**src/rtl/bist_mem_ctrl_param_if.sv**
```systemverilog
// SRAM-side bus of the BIST controller: the muxed command/data toward the array and its read data back.
interface bist_mem_ctrl_param_if #(
  parameter int unsigned DATA_W = 2,
  parameter int unsigned ADDR_W = 4
);
  logic [DATA_W-1:0] mem_din;
  logic [DATA_W-1:0] mem_dout;
  logic [ADDR_W-1:0] mem_addr;
  logic              mem_cs_n;
  logic              mem_we_n;

  modport master (output mem_din, mem_addr, mem_cs_n, mem_we_n, input mem_dout);
  modport slave  (input mem_din, mem_addr, mem_cs_n, mem_we_n, output mem_dout);
endinterface

```
**src/rtl/bist_mem_ctrl_param.sv**
```systemverilog
// Memory BIST controller (checkerboard / March C-) with a functional/test mux
// in front of a single-port synchronous SRAM.
module bist_mem_ctrl_param #(
  parameter int unsigned DATA_W = 2,
  parameter int unsigned ADDR_W = 4,
  parameter int unsigned CNT_W  = 8
) (
  input  logic                  clk,
  input  logic                  rst_n,
  input  logic                  tester,
  input  logic                  start,
  input  logic                  alg_sel,
  input  logic [DATA_W-1:0]     normal_inputs_data,
  input  logic [ADDR_W-1:0]     normal_inputs_addr,
  input  logic                  normal_inputs_cs,
  input  logic                  normal_inputs_we,
  bist_mem_ctrl_param_if.master mem,
  output logic                  test_done,
  output logic                  pass_or_fail,
  output logic [ADDR_W-1:0]     fail_addr,
  output logic [CNT_W-1:0]      fail_count
);

  localparam logic [1:0] S_IDLE  = 2'd0;
  localparam logic [1:0] S_RUN   = 2'd1;
  localparam logic [1:0] S_DRAIN = 2'd2;
  localparam logic [1:0] S_DONE  = 2'd3;

  logic [1:0]        state_q, state_d;
  logic              alg_q;
  logic [2:0]        elem_q;
  logic [ADDR_W-1:0] addr_q;
  logic              ph_q;
  logic              fin_q;
  logic              bist_cs_n, bist_we_n;
  logic [ADDR_W-1:0] bist_addr;
  logic [DATA_W-1:0] bist_din;
  logic              chk_vld_q;
  logic [DATA_W-1:0] chk_exp_q;
  logic [ADDR_W-1:0] chk_addr_q;

  logic              start_run, issue;
  logic              cur_alg, cur_ph, down, pair, op_wr, op_fin, nxt_ph;
  logic [2:0]        cur_elem, last_elem, nxt_elem;
  logic [ADDR_W-1:0] cur_addr, end_addr, nxt_addr;
  logic [DATA_W-1:0] cb_base, cb, op_data;

  // Test pins own the array only while tester is high.
  assign mem.mem_din  = tester ? bist_din  : normal_inputs_data;
  assign mem.mem_addr = tester ? bist_addr : normal_inputs_addr;
  assign mem.mem_cs_n = tester ? bist_cs_n : normal_inputs_cs;
  assign mem.mem_we_n = tester ? bist_we_n : normal_inputs_we;

  assign start_run = ((state_q == S_IDLE) || (state_q == S_DONE)) && start && tester;
  assign issue     = start_run || ((state_q == S_RUN) && tester && !fin_q);

  always_ff @(posedge clk or negedge rst_n) begin
    if (!rst_n) state_q <= S_IDLE;
    else        state_q <= state_d;
  end

  always_comb begin
    state_d = state_q;
    case (state_q)
      S_IDLE, S_DONE: if (start && tester) state_d = S_RUN;
      S_RUN:          if (!tester) state_d = S_IDLE; else if (fin_q) state_d = S_DRAIN;
      S_DRAIN:        state_d = tester ? S_DONE : S_IDLE;
      default:        state_d = S_IDLE;
    endcase
  end

  // Decode the op at the sequence pointer (reset to op 0 on a new start) and its successor.
  always_comb begin
    for (int i = 0; i < DATA_W; i++) cb_base[i] = i[0];
    cur_alg   = start_run ? alg_sel : alg_q;
    cur_elem  = start_run ? 3'd0    : elem_q;
    cur_addr  = start_run ? '0      : addr_q;
    cur_ph    = start_run ? 1'b0    : ph_q;
    cb        = cb_base ^ {DATA_W{cur_addr[0]}};
    down      = cur_alg && ((cur_elem == 3'd3) || (cur_elem == 3'd4));
    pair      = cur_alg && (cur_elem != 3'd0) && (cur_elem != 3'd5);
    last_elem = cur_alg ? 3'd5 : 3'd3;
    end_addr  = down ? '0 : {ADDR_W{1'b1}};
    op_wr     = 1'b0;
    op_data   = '0;
    if (!cur_alg) begin
      op_wr   = !cur_elem[0];
      op_data = cur_elem[1] ? ~cb : cb;
    end else begin
      case (cur_elem)
        3'd0:       begin op_wr = 1'b1;   op_data = '0; end
        3'd1, 3'd3: begin op_wr = cur_ph; op_data = cur_ph ? {DATA_W{1'b1}} : '0; end
        3'd2, 3'd4: begin op_wr = cur_ph; op_data = cur_ph ? '0 : {DATA_W{1'b1}}; end
        default:    begin op_wr = 1'b0;   op_data = '0; end
      endcase
    end
    nxt_elem = cur_elem;
    nxt_addr = cur_addr;
    nxt_ph   = 1'b0;
    op_fin   = 1'b0;
    if (pair && !cur_ph) begin
      nxt_ph = 1'b1;
    end else if (cur_addr == end_addr) begin
      nxt_elem = cur_elem + 3'd1;
      op_fin   = (cur_elem == last_elem);
      nxt_addr = (cur_alg && ((cur_elem == 3'd2) || (cur_elem == 3'd3))) ? {ADDR_W{1'b1}} : '0;
    end else begin
      nxt_addr = down ? cur_addr - ADDR_W'(1) : cur_addr + ADDR_W'(1);
    end
  end

  always_ff @(posedge clk or negedge rst_n) begin
    if (!rst_n) begin
      alg_q        <= 1'b0;
      elem_q       <= '0;
      addr_q       <= '0;
      ph_q         <= 1'b0;
      fin_q        <= 1'b0;
      bist_cs_n    <= 1'b1;
      bist_we_n    <= 1'b1;
      bist_addr    <= '0;
      bist_din     <= '0;
      chk_vld_q    <= 1'b0;
      chk_exp_q    <= '0;
      chk_addr_q   <= '0;
      test_done    <= 1'b0;
      pass_or_fail <= 1'b0;
      fail_addr    <= '0;
      fail_count   <= '0;
    end else begin
      if (issue) begin
        bist_cs_n <= 1'b0;
        bist_we_n <= !op_wr;
        bist_addr <= cur_addr;
        bist_din  <= op_data;
        elem_q    <= nxt_elem;
        addr_q    <= nxt_addr;
        ph_q      <= nxt_ph;
        fin_q     <= op_fin;
      end else begin
        bist_cs_n <= 1'b1;
        bist_we_n <= 1'b1;
      end
      // Read data returns a cycle after the read is presented, so expected/addr trail by one.
      chk_vld_q  <= (state_q == S_RUN) && tester && !bist_cs_n && bist_we_n;
      chk_exp_q  <= bist_din;
      chk_addr_q <= bist_addr;
      if (state_q == S_DONE) begin
        test_done    <= 1'b1;
        pass_or_fail <= (fail_count == '0);
      end
      if (start_run) begin
        alg_q        <= alg_sel;
        test_done    <= 1'b0;
        pass_or_fail <= 1'b0;
        fail_addr    <= '0;
        fail_count   <= '0;
      end else if (chk_vld_q && (mem.mem_dout != chk_exp_q)) begin
        if (fail_count == '0)        fail_addr  <= chk_addr_q;
        if (fail_count != {CNT_W{1'b1}}) fail_count <= fail_count + CNT_W'(1);
      end
    end
  end

endmodule

```
**src/flat_wrapper.sv**
```systemverilog
// flat-port wrapper written by rule: the top's interface ports become plain ports
module bist_mem_ctrl_param_flat 
#(
  parameter int unsigned DATA_W = 2,
  parameter int unsigned ADDR_W = 4,
  parameter int unsigned CNT_W  = 8
)
  (clk, rst_n, tester, start, alg_sel, normal_inputs_data, normal_inputs_addr, normal_inputs_cs, normal_inputs_we, test_done, pass_or_fail, fail_addr, fail_count, mem_mem_din, mem_mem_addr, mem_mem_cs_n, mem_mem_we_n, mem_mem_dout);
  bist_mem_ctrl_param_if #(.DATA_W(DATA_W), .ADDR_W(ADDR_W)) mem_i ();
  input  logic clk;
  input  logic rst_n;
  input  logic tester;
  input  logic start;
  input  logic alg_sel;
  input  logic [DATA_W-1:0] normal_inputs_data;
  input  logic [ADDR_W-1:0] normal_inputs_addr;
  input  logic normal_inputs_cs;
  input  logic normal_inputs_we;
  output logic test_done;
  output logic pass_or_fail;
  output logic [ADDR_W-1:0] fail_addr;
  output logic [CNT_W-1:0] fail_count;
  output wire logic [$bits(mem_i.mem_din)-1:0] mem_mem_din;
  output wire logic [$bits(mem_i.mem_addr)-1:0] mem_mem_addr;
  output wire logic [$bits(mem_i.mem_cs_n)-1:0] mem_mem_cs_n;
  output wire logic [$bits(mem_i.mem_we_n)-1:0] mem_mem_we_n;
  input wire logic [$bits(mem_i.mem_dout)-1:0] mem_mem_dout;
  assign mem_mem_din = mem_i.mem_din;
  assign mem_mem_addr = mem_i.mem_addr;
  assign mem_mem_cs_n = mem_i.mem_cs_n;
  assign mem_mem_we_n = mem_i.mem_we_n;
  assign mem_i.mem_dout = mem_mem_dout;
  bist_mem_ctrl_param #(.DATA_W(DATA_W), .ADDR_W(ADDR_W), .CNT_W(CNT_W)) u_core (.clk(clk), .rst_n(rst_n), .tester(tester), .start(start), .alg_sel(alg_sel), .normal_inputs_data(normal_inputs_data), .normal_inputs_addr(normal_inputs_addr), .normal_inputs_cs(normal_inputs_cs), .normal_inputs_we(normal_inputs_we), .mem(mem_i), .test_done(test_done), .pass_or_fail(pass_or_fail), .fail_addr(fail_addr), .fail_count(fail_count));
endmodule
```
**config.mk**
```make
export PLATFORM = asap7
export DESIGN_NAME = bist_mem_ctrl_param_flat
export DESIGN_NICKNAME = d
export VERILOG_FILES = /design/src/rtl/bist_mem_ctrl_param_if.sv /design/src/rtl/bist_mem_ctrl_param.sv /design/src/flat_wrapper.sv
export SDC_FILE = /design/constraint.sdc
export NUM_CORES = 1
export LEC_CHECK = 0
export ABC_AREA = 1
export BUFFER_PORTS_ARGS = -buffer_cell BUFx2_ASAP7_75t_R
export CORE_UTILIZATION = 55
export CORNER = TC
export DETAILED_ROUTE_END_ITERATION = 6
export PLACE_DENSITY = 0.78
export REMOVE_ABC_BUFFERS = 1
export SLEW_MARGIN = 20
export SYNTH_ARGS = -nofsm -noshare
export SYNTH_HDL_FRONTEND = slang
export SYNTH_SLANG_ARGS = --single-unit
```
**constraint.sdc**
```tcl
# times in ps, capacitances in fF
create_clock -name clk -period 1150 [get_ports clk]
set_input_delay 57.5 -clock clk [delete_from_list [all_inputs] [get_ports clk]]
set_output_delay 57.5 -clock clk [all_outputs]
set_load 2 [all_outputs]
```
# == Yosys cells after proc, flatten, opt, wreduce, memory -nomap -nowiden ==
# Cells that the tools add are included.
# op_classes
eq_ne,14
reduce_logical,37
bitwise,2
n_mux,43
add_sub_neg,4
# op_table
cell,count
two-way mux 4 bit,10
two-way mux 8 bit,3
two-way mux 2 bit,9
two-way mux 1 bit,14
logical AND 1 bit,13
two-way mux 3 bit,4
adder 8 x 1 -> 8 bit (second input constant),1
zero test 8 bit,1
inequality test 8 bit (second input constant),1
nonzero test 2 bit,4
== test 3 x 2 -> 1 bit (second input constant),2
one-hot mux 2 bit (3 select lines),1
AND reduction 2 bit,3
OR reduction 2 bit,3
zero test 1 bit,5
adder 4 x 1 -> 4 bit (second input constant),1
== test 2 bit (second input constant),2
== test 4 bit,1
logical OR 1 bit,4
one-hot mux 2 bit (2 select lines),1
OR reduction 4 bit,1
subtractor 4 x 1 -> 4 bit (second input constant),1
adder 3 x 1 -> 3 bit (second input constant),1
== test 3 x 1 -> 1 bit (second input constant),1
other kinds (13),13
# totals
word_cells,117
in_bits,15
reg_bits,41

# == Logic depth before layout (Yosys ltp) ==
# Gate-level depths: netlist of the first run.
# logic_depth
word_depth,12
mapped_depth,13
depth_no_buf,13

# == Worst setup path after synthesis of the first run ==
# No wires, ideal clock.
# synth_timing
path_kind,reg2reg
start,reg u_core.state_q[0]
end,reg u_core.addr_q[3]
stages_incl_launch_ff,14
setup_slack_ps,761.1
t_required_ps,1126.6
setup_time_ps,23.4
arrival_ps,365.5
cell_sequence,DFFASRHQNx1 > BUFx6f > XOR2x2 > NOR2x2 > NAND2x1 > NAND2x2 > AOI21x1 > BUFx6f > XNOR2x2 > NOR2x1 > NAND2x1 > OAI21x1 > NOR2x1 > OAI21x1
# synth_via
elab_chain_cells,12
elab_cells_between_ends,34
# synth_rtl
element,line_no,source
from (decl),bist_mem_ctrl_param.sv:29,"logic [1:0] state_q, state_d;"
from (signal assigned),bist_mem_ctrl_param.sv:59,else state_q <= state_d;
== test 2 bit or zero test 2 bit (tied branches),bist_mem_ctrl_param.sv:54,assign start_run = ((state_q == S_IDLE) || (state_q == S_DONE)) && start && tester;
logical OR 1 bit,bist_mem_ctrl_param.sv:54,
logical AND 1 bit (2 in a row),bist_mem_ctrl_param.sv:54,
two-way mux 3 bit,bist_mem_ctrl_param.sv:76,cur_elem = start_run ? 3'd0 : elem_q;
== test 3 x 2 -> 1 bit or == test 3 bit (tied branches),"bist_mem_ctrl_param.sv:80, bist_mem_ctrl_param.sv:106",
logical OR 1 bit,bist_mem_ctrl_param.sv:80,down = cur_alg && ((cur_elem == 3'd3) || (cur_elem == 3'd4));
logical AND 1 bit,bist_mem_ctrl_param.sv:80,
two-way mux 4 bit,bist_mem_ctrl_param.sv:83,end_addr = down ? '0 : {ADDR_W{1'b1}};
== test 4 bit,bist_mem_ctrl_param.sv:103,end else if (cur_addr == end_addr) begin
two-way mux 4 bit,bist_mem_ctrl_param.sv:103,
two-way mux 4 bit,bist_mem_ctrl_param.sv:101,if (pair && !cur_ph) begin
to (signal assigned),bist_mem_ctrl_param.sv:137,addr_q <= nxt_addr;
to (decl),bist_mem_ctrl_param.sv:32,logic [ADDR_W-1:0] addr_q;
# Parallel ways exist; a longest one is shown, timed or not.
# A chain may end at the register's enable or synchronous reset.

# == Final worst setup path of the first run ==
# layout_timing
start,reg u_core.state_q[0]
end,reg u_core.elem_q[2]
# layout_via
elab_chain_cells,12
elab_cells_between_ends,28
# layout_rtl
element,line_no,source
== test 2 bit or zero test 2 bit (tied branches),bist_mem_ctrl_param.sv:54,
logical OR 1 bit,bist_mem_ctrl_param.sv:54,
logical AND 1 bit (2 in a row),bist_mem_ctrl_param.sv:54,
two-way mux 3 bit,bist_mem_ctrl_param.sv:76,
== test 3 x 2 -> 1 bit or == test 3 bit (tied branches),bist_mem_ctrl_param.sv:80,
logical OR 1 bit,bist_mem_ctrl_param.sv:80,
logical AND 1 bit,bist_mem_ctrl_param.sv:80,
two-way mux 4 bit,bist_mem_ctrl_param.sv:83,
== test 4 bit,bist_mem_ctrl_param.sv:103,
two-way mux 3 bit,bist_mem_ctrl_param.sv:103,
two-way mux 3 bit,bist_mem_ctrl_param.sv:101,
to (signal assigned),bist_mem_ctrl_param.sv:136,elem_q <= nxt_elem;
to (decl),bist_mem_ctrl_param.sv:31,logic [2:0] elem_q;
# Parallel ways exist; a longest one is shown, timed or not.

==> results of run 1 <==
Yosys cell counts, types with 5 or more instances:
library cell / number / area, µm²
AND2x2: 12 / 1.05
AND3x1: 7 / 0.612
AO21x1: 29 / 2.54
AOI21x1: 9 / 1.05
DFFASRHQNx1: 41 / 15.5
INVx1: 41 / 1.79
NAND2x1: 24 / 2.10
NOR2x1: 38 / 3.32
OA21x2: 5 / 0.510
OAI21x1: 14 / 1.63
XOR2x2: 12 / 1.92
kinds of logic after synthesis:
group	Yosys count	share of synthesized area, %
XOR/XNOR	16	6.98
AND/OR/NAND/NOR	92	23.2
buffers and inverters	48	6.62
AO/OA/AOI/OAI	70	20.3
adder cells (fa/ha/maj)	1	0.555
flip-flops	41	42.3
other	1	0.119
per-stage QoR:
step                hold WS [ps]  area [µm²]  std cells  worst slack (ps)  util, %
CTS                         22.8        43.0        405               663     67.7
detailed placement          58.3        42.2        397               663     66.6
global placement            57.9        42.2        397               670     66.6
global route                22.3        43.0        405               643     67.7
floorplan                   30.8        37.9        303               696        -
finish                      24.4        43.0        405               660     67.7
worst register-to-register path, delay by kind of cell, from the launching register on:
kind	cells	stage delay, ps
AO/OA/AOI/OAI	1	68
XOR/XNOR	3	136
AND/OR/NAND/NOR	7	186
flip-flops	1	89
worst max-delay path by stage:
stage,to,slack (ps)
final,u_core.elem_q[2]$_DFFE_PN0P_,660
after global routing,u_core.elem_q[2]$_DFFE_PN0P_,643
after CTS,u_core.elem_q[2]$_DFFE_PN0P_,663
after detailed placement,u_core.elem_q[2]$_DFFE_PN0P_,663
after global placement,u_core.elem_q[2]$_DFFE_PN0P_,670
after floorplan,u_core.elem_q[2]$_DFFE_PN0P_,696
routing by layer:
metal | up-vias | routed length [µm] | GRT usage, %
M5 | 0 | 18 | 2.27
M6 | 0 | 0 | 0
M2 | 1411 | 225 | 16.6
M1 | 971 | - | -
M3 | 128 | 307 | 15.7
M7 | - | 0 | 0
M4 | 26 | 55 | 2.18
final cells by class:
type                            instances  area, µm²  area share (%)
Clock buffer                            6      0.569            1.32
Clock inverter                          2      0.146           0.339
Inverter                               42       1.85            4.31
Multi-Input combinational cell        179       18.7            43.6
Sequential cell                        41       15.5            36.2
Tap cell                               58       1.69            3.94
Tie cell                               41       1.79            4.18
Timing Repair Buffer                   36       2.62            6.11
sequential cells by signal, summed over array words and instances, names as in the netlist:
| signal | cells |
|---|---|
| u_core.bist_din | 2 |
| u_core.state_q | 2 |
| u_core.pass_or_fail | 1 |
| u_core.fin_q | 1 |
| u_core.fail_addr | 4 |
| u_core.bist_cs_n | 1 |
| u_core.fail_count | 8 |
| u_core.test_done | 1 |
| u_core.alg_q | 1 |
| u_core.chk_exp_q | 2 |
| u_core.bist_we_n | 1 |
| u_core.elem_q | 3 |
| u_core.ph_q | 1 |
| u_core.addr_q | 4 |
| u_core.chk_addr_q | 4 |
| u_core.bist_addr | 4 |
| u_core.chk_vld_q | 1 |
power by group through the flow:
stage	clock (mW)	combinational [mW]	sequential [mW]
finish	0.0228	0.112	0.0667
global route	0.0242	0.117	0.0676
CTS	0.0230	0.112	0.0668
detailed placement	0	0.112	0.0682
global placement	0	0.111	0.0678
floorplan	0	0.0954	0.0668
==> summary.txt, run 1 <==
Yosys
  • Syn Inst Count: between 200 and 300
  • Register bit total from synthesis: about 40
  • Synthesized area: between 30 and 40 µm²
  • Syn. warnings: 1
  • Synth unique cells: 27
  • Syn Area/Cell: approximately 0.14 µm²
  • Post-synth ARST share: between 90% and 100%
  • Main synth FF type: DFFASRHQNx1
  • Seq/Total Area, Yosys: between 40% and 50%

Timing
  • Worst rel slew slack: ~43%
  • Fmax achieved: a little over 2000 MHz
  • Worst-Margin Slew: 182 ps
  • Setup violations, final: 0
  • Final Hold Fails: 0
  • Final Skew: 5.60 ps
  • Final Max Tran Viols: 0
  • RSZ-0062 raised after global routing: no
  • TNS Setup: 0 ps
  • Period minus WS final: around 500 ps
  • Fin crit share: between 40% and 50%

Cells and area
  • Most frequent cells in the layout: INVx1, BUFx2, DFFASRHQNx1, TIEHIx1, NOR2x1
  • Area grow syn2layout: 16.9%
  • Final-layout fill cell count: between 300 and 400
  • Share of cells above drive strength 1: 24.8%
  • Final net count: 362
  • Antenna cells: 0

Setup path
  • Worst Setup End Kind: register
  • Worst path bufs/invs: 0
  • R2r worst-path depth: 11
  • Worst Path Arrival: approximately 530 ps
  • Crit path largest cell delay: about 90 ps
  • Reg-to-Reg Start: u_core.state_q[0]$_DFFE_PN0P_
  • Kind of critical path: register to register
  • Worst Path Max Fanout: 19
  • Element type at the critical path start: register
  • Crit. Startpoint: u_core.state_q[0]$_DFFE_PN0P_
  • Critical Path RT: approximately 1200 ps
  • Cell Chain, Critical Path: XOR2x2, NOR2x2, NAND2x1, NAND2x2, AOI21x1, XOR2x2, NAND2x1, NOR2x2, NAND2x1, NOR2x1, XOR2x2
  • Crit-path leading delay family: simple AND/OR/NAND/NOR gates
  • Slowest CP cell: DFFASRHQNx1
  • Reg2Reg Capture Point: u_core.elem_q[2]$_DFFE_PN0P_
  • WP depth: 11
  • R2r setup slk: 660 ps

Route
  • DR vias/cell: between 6 and 7
  • DRC: 0
  • WL final: between 600 and 700 µm
  • DR pass1 iterations: 4
  • Vias: between 2000 and 3000
  • Remaining antenna violation count after routing: 0
  • Drt first-iter violations: between 40 and 50
  • Avg WL per Cell: between 1 and 1.5 µm

Pwr
  • Sw power: 0.0890 mW
  • Worst vdd ir: between 0.9 and 1 mV
  • Logic gate share of total power: a little under three fifths
  • Leak Pwr: 28.6 nW
  • Sw frac: approximately 44%
  • P per Cell Area: about 4700 nW/µm²
  • Total power: 0.201 mW
  • Seq pwr share: between 30% and 40%
  • P_int: around 0.11 mW
  • Clock power frac: 11.3%

Floorplan
  • Starting density of the core: between 50% and 60%
  • Full die area: between 100 and 150 µm²
  • Die Height: a little over 10 µm
  • Row cnt: 29
  • Die width: just over 10 µm
  • Core ar.: around 63 µm²
  • Ports: 37

Hold path
  • HP Class: primary input to register
  • Hold Crit Depth: 2
  • Min-delay src: tester
  • Hold endpoint: u_core.state_q[1]$_DFFE_PN0P_

Clocking
  • Bufs on Longest Clock Path: 2
  • Clock Latency Late Sink: roughly 55 ps
  • CTS buffer count: 5
  • # clock sinks: 41
  • Resized Gates After CTS: 0
  • CTS root buffer: BUFx2
  • CTS Hold Bufs: 0
  • H-tree levels: 2
  • CTS clk-pin slew, worst paths: approximately 40 ps
  • Setup Buffers After CTS: 0
  • CTS tree: built

Run
  • Max Cap Viol: 0

Placed design
  • Final HPWL DP: approximately 480 µm
  • Routability Congestion: around 0.54
  • Port Buf Inserts: 36

Global routing
  • Largest net degree at the start of global routing: 42
  • Number of global-route vias before repair: 2318
  • Total grt overflow: 0
  • Overall routing resource usage: between 7 and 8%
  • First-pass GRT wire length: 999 µm

Outcome
  • Status: completed
Note: power is estimated with default switching activity, not from simulation.
==> run 2, diff against run 1 <==
==> constraint.sdc (replaced) <==
# times in ps, capacitances in fF
create_clock -name clk -period 455 [get_ports clk]
set_input_delay 22.75 -clock clk [delete_from_list [all_inputs] [get_ports clk]]
set_output_delay 22.75 -clock clk [all_outputs]
set_load 2 [all_outputs]
==> run 2 against run 1 <==
Against the previous run: register-to-register slack got worse by 630 ps; sequential power rose by 150%; combinational power rose to 2.6 times the previous value; critical path type unchanged; sequential share of layout area down 0.41 points; largest power group unchanged; critical endpoint is now u_core.addr_q[3]$_DFFE_PN0P_; clock power rose to 2.5 times the previous value; critical path depth unchanged; flip-flop and latch count unchanged; cell count rose by 1.5%; via count decreased by 3.6%; first-iteration DRC count increased by 59%; wire length up 2.8%.
==> summary.txt, run 2 (same netlist as run 1, synthesis figures left out) <==
Outcome
  • Status: completed

Setup path
  • Worst Path Arrival: roughly 460 ps
  • Kind of critical path: register to register
  • Reg-to-Reg Start: u_core.state_q[1]$_DFFE_PN0P_
  • R2r setup slk: approximately 34 ps
  • Worst Setup EP: u_core.addr_q[3]$_DFFE_PN0P_
  • Reg2Reg Capture Point: u_core.addr_q[3]$_DFFE_PN0P_
  • Critical Path RT: about 500 ps
  • Worst Path Max Fanout: 16
  • R2r worst-path depth: 11
  • Worst Setup End Kind: register
  • Element type at the critical path start: register
  • Crit. Startpoint: u_core.state_q[1]$_DFFE_PN0P_

Clocking
  • CTS buffer count: 5
  • CTS tree: built
  • CTS root buffer: BUFx2
  • Bufs on Longest Clock Path: 2
  • # clock sinks: 41
  • CTS clk-pin slew, worst paths: 38 ps
  • Clock Latency Late Sink: roughly 54 ps
  • H-tree levels: 2
  • Resized Gates After CTS: 0

Timing
  • Final Max Tran Viols: 0
  • RSZ-0062 raised after global routing: no
  • Setup violations, final: 0
  • Worst rel slew slack: about two fifths
  • Hold Slack: a little over 7 ps
  • Fmax achieved: between 2000 and 2500 MHz
  • Period minus WS final: between 400 and 500 ps
  • TNS Setup: 0 ps
  • Fin crit share: 92.4%
  • Worst-Margin Slew: 190 ps
  • Setup ws final: around 34 ps
  • Final Skew: 5.15 ps
  • Final Hold Fails: 0

Route
  • Drt first-iter violations: 65
  • DRC: 0
  • DR pass1 iterations: 3
  • WL final: around 620 µm
  • Avg WL per Cell: approximately 1.5 µm
  • DR vias/cell: about 5.9
  • Remaining antenna violation count after routing: 0
  • Vias: approximately 2400

Global routing
  • Overall routing resource usage: between 7 and 8%
  • First-pass GRT wire length: 1.05 mm
  • Number of global-route vias before repair: 2368
  • Largest net degree at the start of global routing: 42
  • Total grt overflow: 0

Hold path
  • Hold Crit Depth: 3
  • HP Class: primary input to register

Floorplan
  • Die width: roughly 10 µm
  • Row cnt: 29
  • Full die area: a little over 100 µm²
  • Ports: 37
  • Starting density of the core: 58.0%
  • Core ar.: roughly 63 µm²
  • Die Height: approximately 10 µm

Pwr
  • Worst vdd ir: between 2 and 2.5 mV
  • Leak Pwr: roughly 30 nW
  • P per Cell Area: 11800 nW/µm²
  • Total power: around 0.51 mW

Placed design
  • Placed Area: about 43 µm²
  • Placed cell count: about 400
  • Final HPWL DP: about 500 µm
  • Placement Setup Slack: roughly 42 ps
  • Routability Congestion: between 0.5 and 0.6
  • Port Buf Inserts: 36

Cells and area
  • Fin area: 43.4 µm²
  • Area occupied by multi-input gates: roughly 19 µm²
  • Share of cells above drive strength 1: around a quarter
  • Final-layout fill cell count: ~380
  • Largest register FFs: 8
  • Most frequent cells in the layout: BUFx2, INVx1, DFFASRHQNx1, TIEHIx1, NOR2x1
  • Top reg by flops: u_core.fail_count
  • Post-Route Utilization: 68.5%
  • FF/Latch Area: approximately 16 µm²
  • Area grow syn2layout: 18.2%
  • Antenna cells: 0
  • Most common cell after layout, fill and taps aside: BUFx2
  • Final net count: between 300 and 400
  • Final Non-Filler Cells: between 400 and 500

Run
  • Max Cap Viol: 0
-- run 2: layout make-up --
class,instances,share of cell area (%)
clock buffer,6,1.31
multi-input combinational,179,43.1
tie,41,4.13
clock inverter,2,0.336
timing repair buffer,42,7.18
inverter,42,4.26
sequential,41,35.8
tap,58,3.89
-- run 2: routing by layer --
metal / wire [µm] / GRT usage, % / part of all wire (%) / up-vias
M1: - / - / - / 983
M2: 231 / 17.7 / 37 / 1331
M3: 320 / 16.6 / 51 / 105
M4: 54 / 2.14 / 8.7 / 25
M5: 18 / 2.06 / 2.9 / 0
M6: 0 / 0 / 0 / 0
M7: 0 / 0 / 0 / -
-- run 2: worst min-delay path by stage --
| stage | endpoint | from | slack (ps) |
|---|---|---|---|
| after floorplan | u_core.bist_cs_n$_DFF_PN1_ | rst_n | -4 |
| after global placement | u_core.state_q[1]$_DFFE_PN0P_ | tester | 56 |
| after global routing | u_core.state_q[1]$_DFFE_PN0P_ | tester | 4 |
| final | u_core.state_q[1]$_DFFE_PN0P_ | tester | 7 |
| after CTS | u_core.state_q[1]$_DFFE_PN0P_ | tester | 6 |
| after detailed placement | u_core.state_q[1]$_DFFE_PN0P_ | tester | 56 |
-- run 2: repair_timing --
item | 4_1_cts | 5_1_grt
hold buffers | 2 | 0
setup buffers | 0 | 0
endpoints found under the hold margin | 9 | 0
-- run 2: critical path, stage by stage, from the launching register on --
cell and delay (ps):
DFFASRHQNx1 82, XOR2x2 49, NOR2x2 20, BUFx3 42
NOR2x1 49, INVx1 38, XOR2x2 36, NOR2x1 12
NAND2x1 10, OAI21x1 25, NOR2x1 21, OAI21x1 14
-- run 2: power breakdown --
part	internal (mW)	switching (mW)	total, mW
combinational	0.125	0.165	0.289
clock	0.0222	0.0355	0.0577
sequential	0.141	0.0255	0.166
total	0.288	0.226	0.514
==> run 3, diff against run 2 <==
--- a/config.mk
+++ b/config.mk
@@ -7,10 +7,12 @@
 export LEC_CHECK = 0
 export ABC_AREA = 1
 export BUFFER_PORTS_ARGS = -buffer_cell BUFx2_ASAP7_75t_R
-export CORE_UTILIZATION = 55
+export CELL_PAD_IN_SITES_DETAIL_PLACEMENT = 2
+export CELL_PAD_IN_SITES_GLOBAL_PLACEMENT = 2
+export CORE_UTILIZATION = 39
 export CORNER = TC
 export DETAILED_ROUTE_END_ITERATION = 6
-export PLACE_DENSITY = 0.78
+export PLACE_DENSITY_LB_ADDON = 0.1
 export REMOVE_ABC_BUFFERS = 1
 export SLEW_MARGIN = 20
 export SYNTH_ARGS = -nofsm -noshare
==> run 3 against run 2 <==
Against the previous run: core utilization down 21 points; combinational power up 1%; sequential power about the same; power up 0.50%; clock skew about the same; worst hold slack better by 0.30 ps; critical path type unchanged; critical endpoint unchanged; highest routed layer unchanged.
==> summary.txt, run 3 (same netlist as run 1, synthesis figures left out) <==
Route
  • DR vias/cell: 5.91
  • Vias: 2500
  • M4 wire len: roughly 41 µm
  • Avg WL per Cell: about 1.8 µm
  • M2 wire length: roughly 300 µm
  • Drt first-iter violations: 34
  • DR pass1 iterations: 3
  • Remaining antenna violation count after routing: 0
  • WL final: around 740 µm
  • DRC: 0
  • WL M3: about 380 µm

Floorplan
  • Core ar.: just over 90 µm²
  • Die Height: 11.7 µm
  • Ports: 37
  • Full die area: roughly 140 µm²
  • Die width: approximately 12 µm
  • Row cnt: 35
  • Starting density of the core: 40.2%

Pwr
  • P per Cell Area: 11800 nW/µm²
  • Clock power frac: 10.9%
  • Worst vdd ir: around 2.3 mV
  • Total power: 0.516 mW
  • Sw power: about 0.23 mW
  • Seq pwr share: about a third
  • Logic gate share of total power: between 50% and 60%
  • Leak Pwr: roughly 29 nW
  • Sw frac: roughly 44%
  • P_int: ~0.29 mW

Timing
  • Setup violations, final: 0
  • Worst-Margin Slew: slightly below 200 ps
  • Worst rel slew slack: between 30% and 40%
  • Final Skew: roughly 5.2 ps
  • Period minus WS final: roughly 410 ps
  • RSZ-0062 raised after global routing: no
  • Fmax achieved: between 2000 and 2500 MHz
  • Final Max Tran Viols: 0
  • TNS Setup: 0 ps
  • Final Hold Fails: 0
  • Setup ws final: about 42 ps
  • Fin crit share: ~90%

Setup path
  • Worst path bufs/invs: 1
  • Worst Path Arrival: 449 ps
  • Critical Path RT: roughly 490 ps
  • Element type at the critical path start: register
  • Kind of critical path: register to register
  • Crit. Startpoint: u_core.state_q[1]$_DFFE_PN0P_
  • Slowest CP cell: DFFASRHQNx1
  • Worst Path Max Fanout: 9
  • Worst Setup End Kind: register
  • Cell Chain, Critical Path: XOR2x2, NOR2x2, NAND2x1, NAND2x2, AOI21x1, BUFx3, XNOR2x2, NOR2x1, NAND2x1, OAI21x1, NOR2x1, OAI21x1
  • Reg-to-Reg Start: u_core.state_q[1]$_DFFE_PN0P_
  • Crit path largest cell delay: between 80 and 90 ps
  • Crit-path leading delay family: simple AND/OR/NAND/NOR gates

Global routing
  • Overall routing resource usage: 7.04%
  • Number of global-route vias before repair: about 2600
  • Largest net degree at the start of global routing: 42
  • Total grt overflow: 0
  • First-pass GRT wire length: 1.24 mm

Clocking
  • Clock Latency Late Sink: 55 ps
  • Resized Gates After CTS: 0
  • H-tree levels: 2
  • CTS buffer count: 5
  • CTS tree: built
  • CTS clk-pin slew, worst paths: about 38 ps
  • Setup Buffers After CTS: 0
  • Bufs on Longest Clock Path: 2
  • # clock sinks: between 40 and 50
  • CTS root buffer: BUFx2

Cells and area
  • Antenna cells: 0
  • Share of cells above drive strength 1: 26.1%
  • Post-Route Utilization: 48.0%
  • Top reg by flops: u_core.fail_count
  • Most common cell after layout, fill and taps aside: BUFx2
  • Area grow syn2layout: 19.2%
  • Final net count: 369
  • Most frequent cells in the layout: BUFx2, INVx1, DFFASRHQNx1, TIEHIx1, NOR2x1
  • Largest register FFs: 8

Hold path
  • Min-delay src: tester
  • HP Class: primary input to register

Outcome
  • Status: completed

Placed design
  • Placement Setup Slack: about 46 ps
  • Routability Congestion: 0.497
  • Final HPWL DP: roughly 600 µm
  • Port Buf Inserts: 36

Run
  • Max Cap Viol: 0
## run 3: cell count changes in the layout (fill, tap and decap cells not counted)
cell	previous run	this run
INVx3	2	1
BUFx3	4	5
## run 3: path summary, 6_finish.rpt
path	end	slack [ps]	depth (start not counted)
max	u_core.addr_q[3]$_DFFE_PN0P_	42	12
max reg2reg	u_core.addr_q[3]$_DFFE_PN0P_	42	12
min reg2reg	u_core.chk_addr_q[3]$_DFF_PN0_	53	1
min	u_core.state_q[1]$_DFFE_PN0P_	8	3
min in group asynchronous	u_core.elem_q[1]$_DFFE_PN0P_	10	2
max in group asynchronous	u_core.bist_we_n$_DFF_PN1_	356	2
## run 3: power groups by stage
stage	clock, mW	combinational, mW	sequential (mW)
detailed placement	0	0.295	0.171
CTS	0.0567	0.297	0.168
global route	0.0587	0.311	0.170
global placement	0	0.292	0.170
finish	0.0561	0.293	0.167
floorplan	0	0.241	0.169
## run 3: metal layers
metal / part of all wire [%] / GRT usage [%] / vias to the layer above
M1: - / - / 985
M2: 41 / 15.5 / 1410
M3: 50 / 15.1 / 79
M4: 5.5 / 1.68 / 26
M5: 2.8 / 1.89 / 0
M6: 0 / 0 / 0
M7: 0 / 0 / -
## run 3: area by class of cell
| type | count | area (µm²) |
|---|---|---|
| Fill cell | 640 | 47.5 |
| Multi-Input combinational cell | 179 | 18.7 |
| Sequential cell | 41 | 15.5 |
| Timing Repair Buffer | 43 | 3.21 |
| Tap cell | 70 | 2.04 |
| Inverter | 42 | 1.85 |
| Tie cell | 41 | 1.79 |
| Clock buffer | 6 | 0.569 |
| Clock inverter | 1 | 0.0729 |
## run 3: repair_timing
action                     4_1_cts  5_1_grt
hold endpoints to repair         8        0
hold buffers                     2        0
setup endpoints to repair        0        0
## run 3: per-stage QoR
stage          std cells  hold WS, ps  instance area (µm²)
2_1_floorplan        303        -3.92                 37.9
3_3_place_gp         414         56.0                 43.0
3_5_place_dp         414         56.7                 43.0
4_1_cts              423         6.34                 43.8
5_1_grt              423         6.41                 43.8
6_report             423         7.57                 43.8
## run 3: worst register-to-register path, stage delays in order (launching register included)
cell	delay [ps]
DFFASRHQNx1	82
XOR2x2	49
NOR2x2	23
NAND2x1	24
NAND2x2	16
AOI21x1	37
BUFx3	41
XNOR2x2	41
NOR2x1	12
NAND2x1	10
OAI21x1	26
NOR2x1	21
OAI21x1	14
